<file path="config.mk">
export PLATFORM = asap7
export DESIGN_NAME = stage_sequencer
export DESIGN_NICKNAME = d
export VERILOG_FILES = /design/src/rtl/stage_sequencer.sv
export SDC_FILE = /design/constraint.sdc
export NUM_CORES = 1
export LEC_CHECK = 0
export ABC_AREA = 0
export BUFFER_PORTS_ARGS = -buffer_cell BUFx2_ASAP7_75t_R
export CORE_ASPECT_RATIO = 0.7
export CORE_MARGIN = 2.5
export CORE_UTILIZATION = 54
export CORNER = TC
export CTS_BUF_LIST = BUFx2_ASAP7_75t_R
export DETAILED_ROUTE_END_ITERATION = 6
export PLACE_DENSITY = 0.91
export REMOVE_ABC_BUFFERS = 1
export SETUP_SLACK_MARGIN = 50.0
export SYNTH_ARGS = -nofsm -noshare
export SYNTH_HDL_FRONTEND = slang
export SYNTH_SLANG_ARGS = --single-unit
</file>
<file path="constraint.sdc">
# times in ps, capacitances in fF
create_clock -name clk -period 450 [get_ports clk]
set_input_delay 22.5 -clock clk [delete_from_list [all_inputs] [get_ports clk]]
set_output_delay 22.5 -clock clk [all_outputs]
set_load 1 [all_outputs]
</file>
<file path="src/rtl/stage_sequencer.sv">
// stage_sequencer: multi-cycle FETCH_REQ..WRITEBACK state register with
// memory ready/wait handshakes, bounded-wait timeout fault, global stall
// and a retired-instruction counter.
module stage_sequencer #(
  parameter int WAIT_W       = 4,
  parameter int MAX_WAIT     = 15,
  parameter int CNT_W        = 32,
  parameter int SKIP_MEMREAD = 1
) (
  input  logic              clk,
  input  logic              reset_n,
  input  logic              run,
  input  logic              stall,
  input  logic              mem_ready,
  input  logic              is_mem_op,
  input  logic              fault_clear,
  output logic [6:0]        state_onehot,
  output logic              mem_req,
  output logic              cir_we,
  output logic              decode_we,
  output logic              setup_we,
  output logic              mem_enable,
  output logic              result_we,
  output logic              pc_we,
  output logic              fault,
  output logic [WAIT_W-1:0] wait_count,
  output logic [CNT_W-1:0]  retire_count
);

  typedef enum logic [2:0] {
    FETCH_REQ, FETCH_RECV, DECODE, SETUP, EXECUTE, MEMREAD, WRITEBACK, FAULT
  } state_t;

  state_t            state, stateNext;
  logic [WAIT_W-1:0] waitCount, waitNext;
  logic [CNT_W-1:0]  retireCount;
  logic              timeout;
  logic              strobeEn;

  // Timeout fires when the counter has already reached the limit and memory
  // is still not ready this cycle; ready on that same cycle still completes.
  assign timeout  = (waitCount == WAIT_W'(MAX_WAIT)) && !mem_ready;
  // Strobes die with stall and also while reset is held, so nothing is
  // requested from memory before the core is released.
  assign strobeEn = reset_n && !stall;

  // State, wait counter and retire counter registers.
  always_ff @(posedge clk or negedge reset_n) begin
    if (!reset_n) begin
      state       <= FETCH_REQ;
      waitCount   <= '0;
      retireCount <= '0;
    end else begin
      state     <= stateNext;
      waitCount <= waitNext;
      if (state == WRITEBACK && !stall)
        retireCount <= retireCount + CNT_W'(1);
    end
  end

  // Next-state and wait-count logic; everything freezes while stalled.
  always_comb begin
    stateNext = state;
    waitNext  = waitCount;
    if (!stall) begin
      case (state)
        FETCH_REQ:  if (run) stateNext = FETCH_RECV;
        FETCH_RECV: begin
          if (mem_ready) begin
            stateNext = DECODE;
            waitNext  = '0;
          end else if (timeout) begin
            stateNext = FAULT;
            waitNext  = '0;
          end else begin
            waitNext  = waitCount + WAIT_W'(1);
          end
        end
        DECODE:     stateNext = SETUP;
        SETUP:      stateNext = EXECUTE;
        EXECUTE:    stateNext = (is_mem_op || SKIP_MEMREAD == 0) ? MEMREAD : WRITEBACK;
        MEMREAD: begin
          if (!is_mem_op) begin
            // Non-memory op parked here for one cycle (SKIP_MEMREAD = 0).
            stateNext = WRITEBACK;
            waitNext  = '0;
          end else if (mem_ready) begin
            stateNext = WRITEBACK;
            waitNext  = '0;
          end else if (timeout) begin
            stateNext = FAULT;
            waitNext  = '0;
          end else begin
            waitNext  = waitCount + WAIT_W'(1);
          end
        end
        WRITEBACK:  stateNext = FETCH_REQ;
        FAULT:      if (fault_clear) stateNext = FETCH_REQ;
        default:    stateNext = FETCH_REQ;
      endcase
    end
  end

  // One-hot state view; FAULT shows as all-zero.
  always_comb begin
    state_onehot = '0;
    case (state)
      FETCH_REQ:  state_onehot = 7'b0000001;
      FETCH_RECV: state_onehot = 7'b0000010;
      DECODE:     state_onehot = 7'b0000100;
      SETUP:      state_onehot = 7'b0001000;
      EXECUTE:    state_onehot = 7'b0010000;
      MEMREAD:    state_onehot = 7'b0100000;
      WRITEBACK:  state_onehot = 7'b1000000;
      default:    state_onehot = '0;
    endcase
  end

  // Per-stage strobes decoded from state, gated by stall and reset.
  always_comb begin
    mem_req    = strobeEn && state == FETCH_REQ && run;
    cir_we     = strobeEn && state == FETCH_RECV && mem_ready;
    decode_we  = strobeEn && state == DECODE;
    setup_we   = strobeEn && state == SETUP;
    mem_enable = strobeEn && state == EXECUTE && is_mem_op;
    result_we  = strobeEn && (state == EXECUTE || state == WRITEBACK);
    pc_we      = strobeEn && state == WRITEBACK;
  end

  assign fault        = (state == FAULT);
  assign wait_count   = waitCount;
  assign retire_count = retireCount;

endmodule

</file>
==> results of run 1 <==
==> path summary, 6_finish.rpt <==
kind / start / end
worst max-delay path: retire_count[1] / retire_count[31]
worst min-delay path: mem_ready / wait_count[3]
worst max register to register: retire_count[1] / retire_count[31]
worst min register to register: retire_count[31] / retire_count[31]
max in group asynchronous: reset_n / retire_count[13]
min in group asynchronous: reset_n / retire_count[3]
==> cells in the mapped netlist <==
cell type	instances	area share
OA21x2	5	0.016
AND3x1	10	0.027
AND2x2	7	0.019
OR5x1	6	0.022
OR4x1	15	0.047
AO221x1	1	0.0045
XNOR2x2	28	0.14
OR3x1	27	0.073
BUFx2	5	0.011
TIEHIx1	1	0.0013
INVx1	46	0.062
AOI211x1	1	0.0054
BUFx4f	1	0.0036
OAI22x1	1	0.0045
AO22x1	2	0.0081
NOR2x1	9	0.024
NAND2x1	1	0.0027
OR2x2	8	0.022
DFFASRHQNx1	39	0.46
OAI21x1	5	0.018
AO21x1	5	0.013
BUFx6f	1	0.0045
XNOR2x1	2	0.011
OA211x2	1	0.0036
AO32x1	1	0.0036
==> cell type report <==
class | instances | share of cell area
Timing Repair Buffer | 64 | 0.117
Inverter | 46 | 0.0501
Clock buffer | 5 | 0.00908
Multi-Input combinational cell | 135 | 0.373
Sequential cell | 39 | 0.368
Clock inverter | 3 | 0.00581
Tie cell | 39 | 0.0425
Tap cell | 46 | 0.0334
==> layout by cell type, fill, tap and decap left out, drive strengths merged <==
cell       Yosys  final
BUF            7     69
INV           46     49
DFFASRHQN     39     39
TIEHI          1     39
XNOR2         30     30
OR3           27     27
OR4           15     15
AND3          10     10
NOR2           9      9
OR2            8      8
AND2           7      7
OR5            6      6
OA21           5      5
OAI21          5      5
AO21           5      5
AO22           2      2
AO32           1      1
AO221          1      1
AOI211         1      1
OA211          1      1
NAND2          1      1
OAI22          1      1
==> timing repair <==
action                     CTS  global route
setup endpoints to repair    0             0
hold endpoints to repair    22             0
hold buffers                 4             0
setup buffers                0             0
==> registers in the layout (all words and copies together), names as in the netlist <==
register / flops
wait_count: 4
state: 3
retire_count: 32
==> worst min-delay path, stage by stage <==
cell    delay, ps
BUFx2          19
NOR2x1         15
AO22x1         22
==> cell families after synthesis <==
kind of cell	count (synthesis)	synth area share
and+or+nand+nor	83	0.236
buffers and inverters	53	0.0813
DFF	39	0.456
xor gates and xnor gates	30	0.149
AOI/OAI and AO/OA	22	0.0768
other	1	0.00135
==> power breakdown <==
group / switching (mW) / internal, mW
logic: 0.0759 / 0.0725
registers: 0.0227 / 0.114
clock network: 0.0358 / 0.0143
==> layer usage <==
metal	wire length (um)	share of wire	track usage
M2	249	0.34	0.113
M3	345	0.47	0.102
M4	96	0.13	0.0262
M5	37	0.051	0.0163
M6	0	0	0
M7	0	0	0
==> stage by stage <==
step / utilization / setup WS, ps / cells
after floorplan: - / 95.9 / 259
after global placement: 0.688 / 103 / 365
after detailed placement: 0.688 / 91.2 / 365
after CTS: 0.704 / 89.0 / 377
after global routing: 0.704 / 79.3 / 377
final: 0.704 / 87.3 / 377
==> reports/qor.yml, run 1 <==
drtAntennaViolNets: 0
vias: 2524
final_cell_area_um2: 40.1
arrival_ps: 401
cts_tree: "built"
worst_ir_drop_vdd_mv: 4.83
critPathKind: "reg -> reg"
fp.coreArea_um2: 57.0
finalCritPeriodShare: 0.806
die_x_um: 14.3
worst-path-stages: 5
worst_slew_margin_rel: 0.431
r2r_setup_slack_ps: 87
grt_pass1_vias: 2167
crit_family: "simple AND/OR/NAND/NOR gates"
grt_pass1_wl_um: 1130
drv_slew: 0
start_util: 0.569
critPathLaunchType: "flip-flop"
regArea_um2: 14.8
place_area_um2: 39.2
cts-buffers-inserted: 5
period_minus_slack_ps: 363
setup_viol: 0
cts_resized: 0
vias_per_cell: 6.69
fin_worst_skew_ps: 6.89
critical-path-slowest-cell: "DFFASRHQNx1"
grt_max_degree: 41
power.density_nw_per_um2: 8360
wl_um: 729
overflow: 0
yosysSeqAreaShare: 0.456
power_uw: 336
grt_setup_unrepaired: "no"
synth_area_um2: 32.5
track_usage: 0.0529
critPathRequiredTime_ps: 488
hold_violations: 0
hp-class: "in -> reg"
portBuffers: 57
ys_ff_latch: 39
r2r_cells: 5
cp_num_buf_inv: 0
multi_input_area_um2: 15.0
syn_inst: 228
outcome: "completed"
avgSynthCellArea_um2: 0.142
route.detailed.drc: 0
hold_depth: 3
end_kind: "flip-flop"
maxCapViolations: 0
cts-root-buf: "BUFx2"
crit_fanout: 12
worst_pin_slew_ps: 182
gp_congestion: 0.576
fillers: 301
yosysUniqueCellTypes: 25
fmax_mhz: 2760
insertion_delay_ps: 56
die_h_um: 11.5
ios: 58
h-tree-depth: 2
fin_setup_tns_ps: 0
whs_ps: 4.55
dr.pass1.iters: 4
slowest_delay_ps: 81
fin_nets: 337
initialDrtViolationCount: 51
clockBufferDepth: 2
post-dp-hpwl_um: 588
cellLeakagePower_nw: 25.7
area_growth_pct: 23.7
layout-drive-gt1-share: 0.366
antenna_cells: 0
yosysWarnings: 1
crit_chain: "OR3x1 -> OR5x1 -> OR4x1 -> OR5x1 -> XNOR2x1"
wire_per_inst_um: 1.93
path_clk_slew_ps: 38
path_common_cell: "OR5x1"
die-area_um2: 164
core.rowCount: 23
clkSinkCount: 39
(Power assumes the default switching activity.)
==> run 2: changes to the inputs <==
CORE_UTILIZATION = 51   (was 54)
PLACE_DENSITY = 0.9   (was 0.91)
clock period = 300 ps   (was 450 ps; I/O delays follow)
==> reports/qor.yml, run 2 (synthesized netlist as in run 1, its figures left out) <==
area_growth_pct: 45.8
die-area_um2: 170
cts_tree: "built"
final_cell_mix: "BUFx2, BUFx3, INVx1"
fin_setup_tns_ps: -103
drv_slew: 0
setup_viol: 14
end_kind: "flip-flop"
vias: 3158
fillers: 210
hp-class: "in -> async"
cts-buffers-inserted: 5
worst_pin_slew_ps: 121
initialDrtViolationCount: 74
grt_max_degree: 40
gp_congestion: 0.577
r2r_setup_slack_ps: -16
critPathLaunchType: "flip-flop"
track_usage: 0.0696
final_util: 0.806
wire_per_inst_um: 2.58
crit_chain: "BUFx3 -> OR4x1 -> OR4x1 -> OR4x1 -> OR4x1 -> XNOR2x2"
worst_ir_drop_vdd_mv: 9.57
final.setup.worst_slack_ps: -15.9
die_x_um: 14.5
period_minus_slack_ps: 316
route.detailed.drc: 0
grt_setup_unrepaired: "yes"
wl_um: 1120
fmax_mhz: 3170
cts-root-buf: "BUFx2"
power.density_nw_per_um2: 13400
fin_worst_skew_ps: 7.30
violations: "negative setup slack"
hold_violations: 0
reg2reg_to: "retire_count[26]"
cp_num_buf_inv: 1
vias_per_cell: 7.26
post-dp-hpwl_um: 657
portBuffers: 57
final_common_cell: "BUFx2"
antenna_cells: 0
route.m4.wl_um: 187
grt_pass1_vias: 2642
wl_m3_um: 555
crit_fanout: 3
worst_slew_margin_rel: 0.623
layout-drive-gt1-share: 0.486
critPathRequiredTime_ps: 342
clkSinkCount: 39
clockBufferDepth: 2
critPathKind: "reg -> reg"
overflow: 0
slowest_delay_ps: 71
start_util: 0.553
path_common_cell: "OR4x1"
h-tree-depth: 2
core.rowCount: 23
crit_family: "simple AND/OR/NAND/NOR gates"
r2r_cells: 6
ios: 58
cellLeakagePower_nw: 38.6
fp.coreArea_um2: 58.7
drt-m2-wl_um: 294
die_h_um: 11.7
grt_pass1_wl_um: 1490
outcome: "finished, violations left"
maxCapViolations: 0
drtAntennaViolNets: 0
whs_ps: 2.00
fin_nets: 395
critical-path-slowest-cell: "DFFASRHQNx1"
dr.pass1.iters: 4
path_clk_slew_ps: 39
insertion_delay_ps: 56
arrival_ps: 358
finalCritPeriodShare: 1.05
r2r_start: "retire_count[11]"
largest_register_ffs: 32
run 2: power breakdown:
group          switching (mW)  internal, mW
Combinational           0.170         0.198
Sequential             0.0243         0.172
Clock                  0.0520        0.0201
run 2: metal layers:
metal | GRT usage | vias to the layer above | share of wire
M5 | 0.0270 | 0 | 0.075
M2 | 0.137 | 1629 | 0.26
M3 | 0.144 | 430 | 0.49
M4 | 0.0300 | 76 | 0.17
M7 | 0 | - | 0
M6 | 0 | 0 | 0
M1 | - | 1023 | -
run 2: worst register-to-register path, stage by stage, from the launching register on:
cell and delay (ps):
DFFASRHQNx1 71, BUFx3 27, OR4x1 46, OR4x1 41
OR4x1 47, OR4x1 39, XNOR2x2 31
run 2: worst max path at each step:
stage | startpoint | endpoint | slack (ps) | cells after the start
floorplan | state[0] | retire_count[31] | -54 | 5
global placement | retire_count[12] | retire_count[31] | -11 | 5
detailed placement | retire_count[12] | retire_count[31] | -18 | 5
CTS | retire_count[0] | retire_count[28] | -5 | 6
global route | retire_count[11] | retire_count[26] | -22 | 6
finish | retire_count[11] | retire_count[26] | -16 | 6
run 2: timing repair:
| action | CTS | global route |
|---|---|---|
| hold buffers | 6 | 0 |
| endpoints found under the setup margin | 40 | 49 |
| hold endpoints to repair | 42 | 0 |
| setup buffers | 17 | 13 |
| resized for setup | 33 | 22 |
| cloned | 1 | 0 |
| pin swaps | 45 | 23 |
run 2: final cells by class:
class | instances | area, um^2 | share of cell area
tie | 39 | 1.71 | 0.0360
sequential | 39 | 14.8 | 0.312
tap | 46 | 1.34 | 0.0283
clock inverter | 3 | 0.190 | 0.00400
clock buffer | 5 | 0.365 | 0.00770
timing repair buffer | 122 | 11.1 | 0.234
inverter | 46 | 2.11 | 0.0447
multi-input combinational | 135 | 15.8 | 0.333
run 2: per-stage QoR:
| step | setup WS (ps) | cell area [um^2] | cells | power, mW |
|---|---|---|---|---|
| 5_1_grt | -21.7 | 47.3 | 435 | 0.655 |
| 2_1_floorplan | -54.1 | 33.5 | 259 | 0.351 |
| 4_1_cts | -5.14 | 45.2 | 422 | 0.580 |
| 6_report | -15.9 | 47.3 | 435 | 0.636 |
| 3_3_place_gp | -11.4 | 41.5 | 390 | 0.446 |
| 3_5_place_dp | -18.1 | 41.5 | 390 | 0.452 |
